[src/rtl/i2c_pkg.sv]
// ---------------------------------------------------------------------------
// i2c_pkg
// Shared definitions for the I2C slave receive path.
//   - rx_state_t and its state constants for the receive FSM
//   - I2C_ADDR_W / I2C_BYTE_W bus widths, I2C_CNT_W bit-counter width
//   - SDA_ACK / SDA_NACK: the Sda_oe level driven in the ninth SCL period
//   - addr_match(): compares the 7 address bits of a byte with an address
// ---------------------------------------------------------------------------
package i2c_pkg;

  localparam int I2C_ADDR_W = 7;
  localparam int I2C_BYTE_W = 8;
  localparam int I2C_CNT_W  = 4;

  typedef logic [2:0] rx_state_t;

  localparam rx_state_t ST_IDLE      = 3'd0;
  localparam rx_state_t ST_SHIFT     = 3'd1;
  localparam rx_state_t ST_ACK_WAIT  = 3'd2;
  localparam rx_state_t ST_ACK_DRIVE = 3'd3;
  localparam rx_state_t ST_IGNORE    = 3'd4;

  // Sda_oe = 1 pulls SDA low, which is an ACK on the bus.
  localparam logic SDA_ACK  = 1'b1;
  localparam logic SDA_NACK = 1'b0;

  // Address occupies bits [7:1] of the first byte; bit 0 is R/W.
  function automatic logic addr_match(input logic [I2C_BYTE_W-1:0] byte_v,
                                      input logic [I2C_ADDR_W-1:0] addr_v);
    return (byte_v[I2C_BYTE_W-1:1] == addr_v);
  endfunction

endpackage

[src/rtl/i2c_rx_shifter.sv]
// ---------------------------------------------------------------------------
// i2c_rx_shifter
// 8-bit MSB-first shift register with a 4-bit received-bit counter.
// Ports:
//   clk_i        system clock
//   rst_n_i      asynchronous active-low reset
//   clr_i        clear counter and shift register (priority over shift_i)
//   shift_i      shift bit_i in and increment the counter
//   bit_i        sampled SDA level
//   byte_o       the byte as it will be once bit_i is shifted in
//   byte_done_o  shift_i is the 8th bit of the current byte
// ---------------------------------------------------------------------------
module i2c_rx_shifter
  import i2c_pkg::*;
(
  input  logic                  clk_i,
  input  logic                  rst_n_i,
  input  logic                  clr_i,
  input  logic                  shift_i,
  input  logic                  bit_i,
  output logic [I2C_BYTE_W-1:0] byte_o,
  output logic                  byte_done_o
);

  logic [I2C_BYTE_W-1:0] shreg_q, shreg_d;
  logic [I2C_CNT_W-1:0]  cnt_q, cnt_d;

  // Look-ahead byte so the top can capture the full byte on the 8th strobe
  // without waiting a cycle for the register to settle.
  assign byte_o      = {shreg_q[I2C_BYTE_W-2:0], bit_i};
  assign byte_done_o = shift_i && (cnt_q == 4'd7);

  always_comb begin
    shreg_d = shreg_q;
    cnt_d   = cnt_q;
    if (clr_i) begin
      shreg_d = '0;
      cnt_d   = '0;
    end else if (shift_i) begin
      shreg_d = byte_o;
      cnt_d   = cnt_q + 4'd1;
    end
  end

  always_ff @(posedge clk_i or negedge rst_n_i) begin
    if (!rst_n_i) begin
      shreg_q <= '0;
      cnt_q   <= '0;
    end else begin
      shreg_q <= shreg_d;
      cnt_q   <= cnt_d;
    end
  end

endmodule

[src/rtl/i2c_rx_sipo_slave.sv]
// ---------------------------------------------------------------------------
// i2c_rx_sipo_slave
// Receive stage of the I2C slave: samples SDA on SCL rising strobes, builds
// MSB-first bytes, drives ACK/NACK in the ninth SCL period and presents each
// byte to the byte logic through a valid/ack handshake.
// Ports:
//   clk_i         system clock
//   rst_n_i       asynchronous active-low reset
//   start_i       START / repeated START pulse
//   stop_i        STOP pulse
//   scl_rise_i    SCL rising-edge strobe (sample sda_in_i)
//   scl_fall_i    SCL falling-edge strobe (update sda_oe_o)
//   sda_in_i      synchronised SDA level
//   data_o        last completed byte
//   data_valid_o  data_o holds an unconsumed byte
//   data_ack_i    consumer pulse clearing data_valid_o
//   is_addr_o     data_o is the first byte after START
//   sda_oe_o      1 = pull SDA low
//   overrun_o     sticky: byte completed while data_valid_o was high
//   busy_o        FSM not idle
// Build option: define I2C_RX_ADDR_MATCH_EN to compare the address byte
// against SLAVE_ADDR and NACK/ignore transfers for other slaves.
// ---------------------------------------------------------------------------
module i2c_rx_sipo_slave
  import i2c_pkg::*;
#(
  parameter logic [I2C_ADDR_W-1:0] SLAVE_ADDR = 7'h2A
) (
  input  logic                  clk_i,
  input  logic                  rst_n_i,
  input  logic                  start_i,
  input  logic                  stop_i,
  input  logic                  scl_rise_i,
  input  logic                  scl_fall_i,
  input  logic                  sda_in_i,
  output logic [I2C_BYTE_W-1:0] data_o,
  output logic                  data_valid_o,
  input  logic                  data_ack_i,
  output logic                  is_addr_o,
  output logic                  sda_oe_o,
  output logic                  overrun_o,
  output logic                  busy_o
);

`ifdef I2C_RX_ADDR_MATCH_EN
  localparam bit ADDR_MATCH_EN = 1'b1;
`else
  localparam bit ADDR_MATCH_EN = 1'b0;
`endif

  rx_state_t             state_q, state_d;
  logic [I2C_BYTE_W-1:0] data_q, data_d;
  logic                  valid_q, valid_d;
  logic                  is_addr_q, is_addr_d;
  logic                  sda_oe_q, sda_oe_d;
  logic                  overrun_q, overrun_d;
  logic                  busy_q, busy_d;
  logic                  first_q, first_d;     // next byte is the address byte
  logic                  ack_q, ack_d;         // decision for the pending ninth bit
  logic                  byte_addr_q, byte_addr_d; // pending byte was an address

  logic                  sh_clr, sh_shift;
  logic [I2C_BYTE_W-1:0] sh_byte;
  logic                  sh_done;
  logic                  rise_eff, fall_eff;
  logic                  addr_ok;

  i2c_rx_shifter u_shifter (
    .clk_i       (clk_i),
    .rst_n_i     (rst_n_i),
    .clr_i       (sh_clr),
    .shift_i     (sh_shift),
    .bit_i       (sda_in_i),
    .byte_o      (sh_byte),
    .byte_done_o (sh_done)
  );

  // A coincident rise/fall pair can only be resolved one way: keep the rise.
  assign rise_eff = scl_rise_i;
  assign fall_eff = scl_fall_i && !scl_rise_i;

  // Data bytes always pass; address bytes pass unless matching is built in.
  assign addr_ok = !first_q || !ADDR_MATCH_EN || addr_match(sh_byte, SLAVE_ADDR);

  always_comb begin
    state_d     = state_q;
    data_d      = data_q;
    valid_d     = valid_q;
    is_addr_d   = is_addr_q;
    sda_oe_d    = sda_oe_q;
    overrun_d   = overrun_q;
    first_d     = first_q;
    ack_d       = ack_q;
    byte_addr_d = byte_addr_q;
    sh_clr      = 1'b0;
    sh_shift    = 1'b0;

    // Consumer handshake; a byte completing this cycle re-sets valid below.
    if (data_ack_i) begin
      valid_d = 1'b0;
    end

    if (start_i) begin
      // START and repeated START both restart byte assembly; only a fresh
      // transaction out of IDLE clears the sticky overrun.
      if (state_q == ST_IDLE) begin
        overrun_d = 1'b0;
      end
      state_d  = ST_SHIFT;
      first_d  = 1'b1;
      sda_oe_d = SDA_NACK;
      sh_clr   = 1'b1;
    end else if (stop_i) begin
      state_d  = ST_IDLE;
      sda_oe_d = SDA_NACK;
      sh_clr   = 1'b1;
    end else begin
      case (state_q)
        ST_SHIFT: begin
          if (rise_eff) begin
            sh_shift = 1'b1;
            if (sh_done) begin
              state_d     = ST_ACK_WAIT;
              first_d     = 1'b0;
              byte_addr_d = first_q;
              if (valid_q && !data_ack_i) begin
                // Previous byte still unread: keep it, flag and refuse.
                overrun_d = 1'b1;
                ack_d     = SDA_NACK;
              end else begin
                data_d    = sh_byte;
                is_addr_d = first_q;
                if (addr_ok) begin
                  valid_d = 1'b1;
                  ack_d   = SDA_ACK;
                end else begin
                  ack_d   = SDA_NACK;
                end
              end
            end
          end
        end
        ST_ACK_WAIT: begin
          if (fall_eff) begin
            sda_oe_d = ack_q;
            state_d  = ST_ACK_DRIVE;
          end
        end
        ST_ACK_DRIVE: begin
          // The ninth rise is the master sampling our ACK; only its
          // following fall ends the acknowledge period.
          if (fall_eff) begin
            sda_oe_d = SDA_NACK;
            sh_clr   = 1'b1;
            if (ADDR_MATCH_EN && byte_addr_q && (ack_q == SDA_NACK)) begin
              state_d = ST_IGNORE;
            end else begin
              state_d = ST_SHIFT;
            end
          end
        end
        default: begin
          // ST_IDLE and ST_IGNORE wait for START/STOP only.
        end
      endcase
    end

    busy_d = (state_d != ST_IDLE);
  end

  always_ff @(posedge clk_i or negedge rst_n_i) begin
    if (!rst_n_i) begin
      state_q     <= ST_IDLE;
      data_q      <= '0;
      valid_q     <= 1'b0;
      is_addr_q   <= 1'b0;
      sda_oe_q    <= SDA_NACK;
      overrun_q   <= 1'b0;
      busy_q      <= 1'b0;
      first_q     <= 1'b0;
      ack_q       <= SDA_NACK;
      byte_addr_q <= 1'b0;
    end else begin
      state_q     <= state_d;
      data_q      <= data_d;
      valid_q     <= valid_d;
      is_addr_q   <= is_addr_d;
      sda_oe_q    <= sda_oe_d;
      overrun_q   <= overrun_d;
      busy_q      <= busy_d;
      first_q     <= first_d;
      ack_q       <= ack_d;
      byte_addr_q <= byte_addr_d;
    end
  end

  assign data_o       = data_q;
  assign data_valid_o = valid_q;
  assign is_addr_o    = is_addr_q;
  assign sda_oe_o     = sda_oe_q;
  assign overrun_o    = overrun_q;
  assign busy_o       = busy_q;

endmodule
[config.mk]
export PLATFORM = asap7
export DESIGN_NAME = i2c_rx_sipo_slave
export DESIGN_NICKNAME = d
export VERILOG_FILES = /design/src/rtl/i2c_pkg.sv /design/src/rtl/i2c_rx_shifter.sv /design/src/rtl/i2c_rx_sipo_slave.sv
export SDC_FILE = /design/constraint.sdc
export NUM_CORES = 1
export LEC_CHECK = 0
export BUFFER_PORTS_ARGS = -buffer_cell BUFx2_ASAP7_75t_R
export CAP_MARGIN = 20
export CORE_MARGIN = 1.5
export CORE_UTILIZATION = 50
export CORNER = TC
export DETAILED_ROUTE_END_ITERATION = 8
export PLACE_DENSITY = 0.82
export SYNTH_ARGS = -nofsm -noshare
export SYNTH_HDL_FRONTEND = slang
export SYNTH_SLANG_ARGS = --single-unit
[constraint.sdc]
# times in ps, capacitances in fF
create_clock -name clk_i -period 790 [get_ports clk_i]
set_input_delay 158 -clock clk_i [delete_from_list [all_inputs] [get_ports clk_i]]
set_output_delay 158 -clock clk_i [all_outputs]
set_load 5 [all_outputs]
==> qor.txt, run 1 <==
Critical Setup Path Class -> primary input to flop
Fraction of layout cells with a size suffix above 1 -> 30.57%
Fillers -> 218
Power per Cell Area -> 2954 nW/um2
Crit path DAT -> 407 ps
Max Freq -> 2657 MHz
Routed M3 length -> 162 um
CP peak stage delay -> 93 ps
Storage cell area -> 10.99 um2
Core ar. -> 39.57 um2
Pre-CTS WS -> 364.9 ps
Critical Path Slowest Stage Cell -> OR3x1
Multi-input logic area -> 7.625 um2
Dpl hpwl -> 241.4 um
Total number of vias -> 1,398
Global-route wire length before repair -> 538 um
Mapped Cells -> 143
Crit path time final -> 376.3 ps
Non-Filler Instances -> 239
Deepest clock path buffer count -> 2
Crit. path cell count -> 6
CP Data Required Time -> 820 ps
Unrepaired setup endpoints after global routing -> false
All-Layer GR Usage -> 4.770%
Maximum vdd drop -> 0.0009862 V
# clock sinks -> 29
Antenna Diode Count -> 0
Sequential area share after synthesis -> 53.17%
Fin worst setup slack -> 413.7 ps
Worst-path cell chain -> BUFx2, INVx1, OR5x1, OR3x1, NAND2x1, OA21x2
CTS root buffer -> BUFx2
Finish-stage setup viols -> 0
Total power -> 0.07340 mW
Status -> complete, no violations
Worst skew pair latency -> 50 ps
Synth Cell Area -> 20.67 um2
Largest net degree at the start of global routing -> 30
Nets -> 200
Die span in x -> 9.430 um
Routed wire length -> 327 um
Worst min path class -> flop to flop
Routed len/inst -> 1.368 um
LEAKAGE -> 17.71 nW
Fin. max-slew vios -> 0
Vias in the first global route -> 1,204
Startpoint Class -> primary input
Area delta synth->final -> 20.17%
Placed insts -> 231
Post-CTS Setup Inserts -> 0
Remaining Overflow, GRT -> 0
H-tree Lvls -> 2
Vias per inst -> 5.849
DR iter-0 viols -> 51
Syn avg cell area -> 0.1446 um2
Drt drc -> 0
Max Cap Viol -> 0
Hold depth -> 1
Worst-path clk slew -> 28 ps
Cts repair resizes -> 0
Hold Worst Slack -> 59.39 ps
Tightest Pin Transition -> 168.2 ps
I/O pin total -> 21
TritonCTS Buffers -> 5
First drt pass iteration count -> 4
Die H -> 9.430 um
DRT M2 WL -> 118 um
Post-synthesis register bit count -> 29
Bufs and invs on worst path -> 2
Worst Path Max Fanout -> 18
Die ar. -> 88.92 um2
Fin crit share -> 47.63%
Yosys warns -> 1
TNS Setup -> 0 ps
Initial Utilization -> 52.25%
Routability congestion estimate -> 0.4747
R2R cell count -> 5
Clock Skew -> 4.407 ps
Routed length on M4 -> 31 um
CTS tree -> built
Worst Setup End Kind -> flop
Synth unique cells -> 23
Slew headroom -> 47.44%
Buffers on Ports -> 20
Row cnt -> 23
Final hold violation count -> 0
CTS Hold Buffers Added -> 0
Post-route ant nets -> 0
Top delay family on crit path -> simple AND/OR/NAND/NOR gates
[placed cells by master (no fill, tap or decap), drive strengths merged]
master	n
OAI22	1
OR5	1
BUF	28
AND2	1
OR3	4
AND3	4
DFFASRHQN	29
TIEHI	29
OR4	4
OA211	8
AND4	2
AO21	1
NAND2	25
XNOR2	1
NOR2	4
OAI21	1
AOI21	1
INV	30
OA21	16
OR2	3
[worst reg2reg max path, stage delays in order (launching register included)]
cell         delay (ps)
DFFASRHQNx1          88
NAND2x2              21
OR5x1                67
OR3x1                94
NAND2x1              33
OA21x2               26
[area by class of cell]
class,instances,share of cell area (%)
Clock buffer,8,3.404
Inverter,30,5.282
Multi-Input combinational cell,77,30.69
Sequential cell,29,44.25
Tap cell,46,5.399
Tie cell,29,5.106
Timing Repair Buffer,20,5.869
[sequential cells by signal, summed over array words and instances (netlist names)]
signal / count
data_o: 8
u_shifter.shreg_q: 7
u_shifter.cnt_q: 4
state_q: 3
ack_q: 1
busy_o: 1
data_valid_o: 1
first_q: 1
is_addr_o: 1
overrun_o: 1
sda_oe_o: 1
[synth_stat cells, drive strengths merged]
library cell   n  area (um2)
INV           30       1.312
DFFASRHQN     29       10.99
NAND2         25       2.304
OA21          16       1.633
OA211          8      0.9331
BUF            6      0.6998
AND3           4      0.3499
NOR2           4      0.3499
OR3            4      0.3499
OR4            4      0.4082
OR2            3      0.2624
AND4           2      0.2041
AND2           1     0.08748
AO21           1     0.08748
AOI21          1      0.1166
OAI21          1      0.1166
OAI22          1      0.1458
OR5            1      0.1166
TIEHI          1     0.04374
XNOR2          1      0.1604
[path summary, 6_finish.rpt]
kind	startpoint	slack, ps	endpoint
min in group asynchronous	rst_n_i	124	busy_o
setup / recovery	scl_rise_i	414	data_o[0]
hold / removal	overrun_o	59	overrun_o
hold reg to reg	overrun_o	59	overrun_o
setup reg to reg	state_q[1]	444	data_o[0]
max in group asynchronous	rst_n_i	636	u_shifter.shreg_q[0]
[per-stage QoR]
stage	area, um2	util, %
after floorplan	21.90	-
after global placement	24.00	60.65
after detailed placement	24.00	60.65
after CTS	24.84	62.79
after global routing	24.84	62.79
final	24.84	62.79
[logic make-up (layout without fill, tap and decap cells)]
group                  count (synthesis)  after routing  synth area share (%)
AND/OR/NAND/NOR                       48             48                 21.44
buffers and inverters                 36             58                 9.732
flip-flops                            29             29                 53.17
AO/OA/AOI/OAI                         28             28                 14.67
other                                  1             29                0.2116
XOR/XNOR                               1              1                0.7757
[where the power goes]
part           internal, mW  leakage [nW]  switching (mW)  total [mW]
sequential           0.0309          4.87        0.000963      0.0318
clock                0.0182          1.02          0.0145      0.0327
combinational       0.00326          11.8         0.00563     0.00890
[metal layers]
layer | up-vias | share of wire, % | track usage (%)
M6 | 0 | 0 | 0
M5 | 0 | 4.6 | 2.110
M3 | 93 | 50 | 8.783
M2 | 769 | 36 | 10.40
M1 | 520 | - | -
M4 | 16 | 9.5 | 2.174
M7 | - | 0 | 0
Power figures use the tool's default switching activity.
==> run 2, diff against run 1 <==
clock period = 380 ps   (was 790 ps; I/O delays follow)
==> run 2 against run 1 <==
Compared with the run above:
- clock power grew 110%
- register-to-register slack lost 370 ps
- first-iteration DRC count shrank 18%
- cell count grew 0.42%
- total power grew 110%
- critical path depth is the same
- cell area grew 0.35%
- sequential power grew 110%
- count of clock-buffer cells in the layout is the same
- wire length grew 2.4%
- setup slack lost 340 ps
==> qor.txt, run 2 (synthesis results as in run 1) <==
LEAKAGE -> 17.92 nW (+1.2%)
Fin. max-slew vios -> 0 (unchanged)
Clock Skew -> 4.570 ps (+0.1639 ps)
Non-Filler Instances -> 240 (+0.42%)
Worst-path clk slew -> 28 ps (about the same)
Worst min path class -> primary input to async pin
Unrepaired setup endpoints after global routing -> false
All-Layer GR Usage -> 5.107% (+0.34 points)
Buffers on Ports -> 20 (unchanged)
Routed wire length -> 335 um (+2.4%)
Die ar. -> 88.92 um2 (unchanged)
CTS tree -> built
Die H -> 9.430 um (unchanged)
Drt drc -> 0 (unchanged)
Most frequent cells in the layout -> INVx1, DFFASRHQNx1, TIEHIx1
Worst skew pair latency -> 50 ps (about the same)
Final hold violation count -> 0 (unchanged)
Crit path DAT -> 343 ps (-64 ps)
R2R cell count -> 6 (+1)
Die span in x -> 9.430 um (unchanged)
Fin crit share -> 81.38%
Max FFs per register -> 8 (unchanged)
Dpl hpwl -> 253.1 um (+4.8%)
Max Freq -> 3234 MHz
Crit path time final -> 309.3 ps
Deepest clock path buffer count -> 2 (unchanged)
Commonest non-fill, non-tap cell in the layout -> INVx1
Slew headroom -> 58.44% (+11 points)
Area delta synth->final -> 20.59%
Fraction of layout cells with a size suffix above 1 -> 30.93% (+0.36 points)
Placed insts -> 232 (+0.43%)
Total number of vias -> 1,339 (-4.2%)
Maximum vdd drop -> 0.001987 V (+100%)
Global-route wire length before repair -> 571 um (+6.1%)
Remaining Overflow, GRT -> 0 (unchanged)
Vias in the first global route -> 1,253 (+4.1%)
DR iter-0 viols -> 42 (-18%)
Fin worst setup slack -> 70.74 ps (-343.0 ps)
Finish-stage setup viols -> 0 (unchanged)
CTS Hold Buffers Added -> 0 (unchanged)
Critical Setup Path Class -> flop to flop
Pre-CTS WS -> 72.50 ps (-292.4 ps)
Cts repair resizes -> 0 (unchanged)
Post-route ant nets -> 0 (unchanged)
Post-CTS Setup Inserts -> 0 (unchanged)
Reg-to-reg slack, setup -> 71 ps (-373 ps)
Worst Path Max Fanout -> 18 (unchanged)
Total power -> 0.1524 mW (+110%)
Routed len/inst -> 1.396 um (+2.0%)
I/O pin total -> 21 (unchanged)
Worst Setup End Kind -> flop
Antenna Diode Count -> 0 (unchanged)
Tightest Pin Transition -> 133.0 ps (-35.19 ps)
Initial Utilization -> 52.25% (unchanged)
Core ar. -> 39.57 um2 (unchanged)
CTS root buffer -> BUFx2
CP Data Required Time -> 414 ps (-407 ps)
H-tree Lvls -> 2 (unchanged)
Power per Cell Area -> 6111 nW/um2 (+110%)
Vias per inst -> 5.579 (-4.6%)
Max Cap Viol -> 0 (unchanged)
TNS Setup -> 0 ps (unchanged)
# clock sinks -> 29 (unchanged)
Routability congestion estimate -> 0.4749 (about the same)
First drt pass iteration count -> 3 (-1)
Fillers -> 208 (-4.6%)
Largest net degree at the start of global routing -> 30 (unchanged)
Nets -> 201 (+0.50%)
Worst reg2reg path startpoint -> state_q[1]
Status -> complete, no violations
Worst r2r dst -> data_o[4]
Row cnt -> 23 (unchanged)
TritonCTS Buffers -> 5 (unchanged)
Startpoint Class -> flop
## run 2: cell count changes in the layout (fill, tap and decap cells not counted)
cell | before | now
BUFx3 | 0 | 1
## run 2: metal layers
layer / part of all wire, % / global-route usage, % / routed length [um]
M7: 0 / 0 / 0
M6: 0 / 0 / 0
M5: 4.8 / 2.398 / 16
M4: 8.1 / 2.359 / 27
M3: 48 / 9.453 / 162
M2: 38 / 10.90 / 127
## run 2: worst max-delay path by stage
stage / slack [ps] / startpoint / depth (start not counted) / endpoint
after floorplan: 90 / state_q[1] / 7 / data_o[7]
after detailed placement: 72 / scl_rise_i / 7 / data_o[3]
final: 71 / state_q[1] / 6 / data_o[4]
after CTS: 74 / state_q[1] / 6 / data_o[0]
after global placement: 78 / scl_rise_i / 7 / data_o[1]
after global routing: 64 / state_q[1] / 6 / data_o[0]
## run 2: power by group
group / internal (mW) / switching (mW) / leakage [nW]
Combinational: 0.00678 / 0.0118 / 12.0
Clock: 0.0378 / 0.0298 / 1.02
Sequential: 0.0642 / 0.00198 / 4.87
## run 2: through the flow
stage	hold slack, ps	cell area [um2]	util, %
floorplan	54.84	21.90	-
global placement	57.47	24.09	60.87
detailed placement	60.95	24.09	60.87
CTS	43.35	24.93	63.01
global route	41.47	24.93	63.01
finish	43.04	24.93	63.01
## run 2: area by class of cell
| type | instances | area, um2 | area share [%] |
|---|---|---|---|
| timing repair buffer | 21 | 1.545 | 6.199 |
| sequential | 29 | 10.99 | 44.09 |
| clock buffer | 8 | 0.8456 | 3.392 |
| multi-input combinational | 77 | 7.625 | 30.58 |
| inverter | 30 | 1.312 | 5.263 |
| tap | 46 | 1.341 | 5.380 |
| tie | 29 | 1.268 | 5.088 |
## run 2: worst max-delay path, stage by stage, from the launching register on
cell	delay, ps
DFFASRHQNx1	87
NAND2x2	20
OR5x1	67
OR3x1	36
BUFx3	36
NAND2x1	19
OA21x2	23
==> run 3, diff against run 2 <==
clock period = 300 ps   (was 380 ps; I/O delays follow)
==> run 3 against run 2 <==
Compared with the run above:
- first-iteration DRC count fell by 31%
- combinational power rose by 34%
- largest cell class unchanged
- clock power fell by 2%
- maximum frequency rose by 15%
- critical path type unchanged
- critical endpoint is now u_shifter.cnt_q[3]
==> qor.txt, run 3 (synthesis results as in run 1) <==
Combinational Power Share -> 14.4% (+2.2 points)
Worst Setup End Kind -> flop
Clock power share -> 37.9% (-6.5 points)
Die span in x -> 9.430 um (unchanged)
DRT M2 WL -> 122 um (-3.9%)
Fraction of layout cells with a size suffix above 1 -> 32.32% (+1.4 points)
All-Layer GR Usage -> 5.079% (-0.028 points)
Switch share -> 29.97% (+1.4 points)
Area delta synth->final -> 21.86%
Startpoint Class -> flop
Max FFs per register -> 8 (unchanged)
H-tree Lvls -> 2 (unchanged)
Die H -> 9.430 um (unchanged)
Fin crit share -> 89.78% (+8.4 points)
Dpl hpwl -> 257.7 um (+1.8%)
Max Freq -> 3713 MHz (+15%)
Global-route wire length before repair -> 584 um (+2.3%)
# clock sinks -> 29 (unchanged)
Routed len/inst -> 1.402 um (+0.42%)
Power per Cell Area -> 6910 nW/um2 (+13%)
CP Data Required Time -> 332 ps (-82 ps)
Finish-stage setup viols -> 0 (unchanged)
Row cnt -> 23 (unchanged)
Crit path time final -> 269.3 ps (-39.93 ps)
Worst min path class -> primary input to async pin
Antenna Diode Count -> 0 (unchanged)
Tightest Pin Transition -> 122.8 ps (-10.19 ps)
Critical Setup Path Class -> flop to flop
First drt pass iteration count -> 3 (unchanged)
Status -> complete, no violations
Post-route ant nets -> 0 (unchanged)
CTS tree -> built
Drt drc -> 0 (unchanged)
Deepest clock path buffer count -> 2 (unchanged)
Routed wire length -> 342 um (+2.1%)
Total power -> 0.1741 mW (+14%)
Max Cap Viol -> 0 (unchanged)
Core ar. -> 39.57 um2 (unchanged)
CTS root buffer -> BUFx2
Seq pwr share -> 47.7% (+4.3 points)
Routed length on M4 -> 29 um (+7.4%)
Worst skew pair latency -> 48 ps (-2 ps)
Routed M3 length -> 175 um (+8.0%)
Cts repair resizes -> 0 (unchanged)
Maximum vdd drop -> 0.002280 V (+15%)
Crit path launch -> state_q[2]
Fin. max-slew vios -> 0 (unchanged)
Worst-path clk slew -> 25 ps (-3 ps)
Final hold violation count -> 0 (unchanged)
Total number of vias -> 1,345 (+0.45%)
Crit path DAT -> 301 ps (-42 ps)
Unrepaired setup endpoints after global routing -> false
LEAKAGE -> 18.65 nW (+4.1%)
Hold Worst Slack -> 26.97 ps (-16.07 ps)
DR iter-0 viols -> 29 (-31%)
DP Area -> 24.58 um2 (+2.1%)
Buffers on Ports -> 20 (unchanged)
I/O pin total -> 21 (unchanged)
Routability congestion estimate -> 0.4843 (+2.0%)
Die ar. -> 88.92 um2 (unchanged)
Initial Utilization -> 52.25% (unchanged)
CTS Hold Buffers Added -> 0 (unchanged)
TNS Setup -> 0 ps (unchanged)
Internal power -> 0.1219 mW (+12%)
Clock Skew -> 3.618 ps (-0.9527 ps)
Worst reg2reg path startpoint -> state_q[2]
Final core occ -> 63.67% (+0.66 points)
Design Area, Final -> 25.19 um2 (+1.1%)
Vias per inst -> 5.512 (-1.2%)
Slew headroom -> 61.62% (+3.2 points)
TritonCTS Buffers -> 5 (unchanged)
Remaining Overflow, GRT -> 0 (unchanged)
Most frequent cells in the layout -> INVx1, DFFASRHQNx1, TIEHIx1
R2R cell count -> 6 (unchanged)
Nets -> 206 (+2.5%)
Post-CTS Setup Inserts -> 0 (unchanged)
Non-Filler Instances -> 244 (+1.7%)
Vias in the first global route -> 1,326 (+5.8%)
Worst Path Max Fanout -> 5 (-13)
Pre-CTS WS -> 29.89 ps (-42.61 ps)
NetSw -> 0.05218 mW (+20%)
Commonest non-fill, non-tap cell in the layout -> INVx1
Fin worst setup slack -> 30.67 ps (-40.07 ps)
Placed insts -> 237 (+2.2%)
Largest net degree at the start of global routing -> 30 (unchanged)
-- run 3: cell count changes in the layout (fill, tap and decap cells not counted) --
cell	before	now
BUFx6f	0	1
BUFx8	0	1
BUFx10	2	0
BUFx3	1	5
-- run 3: path summary, 6_finish.rpt --
path                                       to  slack [ps]
min reg2reg                         overrun_o          57
max in group asynchronous           data_o[5]         243
min                                    busy_o          27
min in group clk_i                  data_o[0]          33
max                        u_shifter.cnt_q[3]          31
max reg2reg                u_shifter.cnt_q[3]          31
-- run 3: layout make-up --
cell class,instances,area (um2)
Fill cell,214,14.38
Sequential cell,29,10.99
Multi-Input combinational cell,77,7.625
Timing Repair Buffer,26,2.041
Tap cell,46,1.341
Inverter,30,1.312
Tie cell,29,1.268
Clock buffer,7,0.6124
-- run 3: per-layer routing --
metal / global-route usage [%] / part of all wire (%)
M7: 0 / 0
M6: 0 / 0
M5: 2.158 / 4.1
M4: 2.035 / 8.5
M3: 10.02 / 51
M2: 10.61 / 36
-- run 3: power by group through the flow --
stage / combinational, mW / clock, mW / sequential [mW]
after floorplan: 0.0166 / 0 / 0.0861
after global placement: 0.0245 / 0 / 0.0856
after detailed placement: 0.0249 / 0 / 0.0857
after CTS: 0.0250 / 0.0673 / 0.0831
after global routing: 0.0265 / 0.0704 / 0.0833
final: 0.0250 / 0.0660 / 0.0831
-- run 3: critical path, stage by stage, from the launching register on --
cell and delay, ps:
DFFASRHQNx1 71, NAND2x2 18, OR5x1 53, BUFx3 26, OR3x1 35, XNOR2x2 31
AND2x2 19
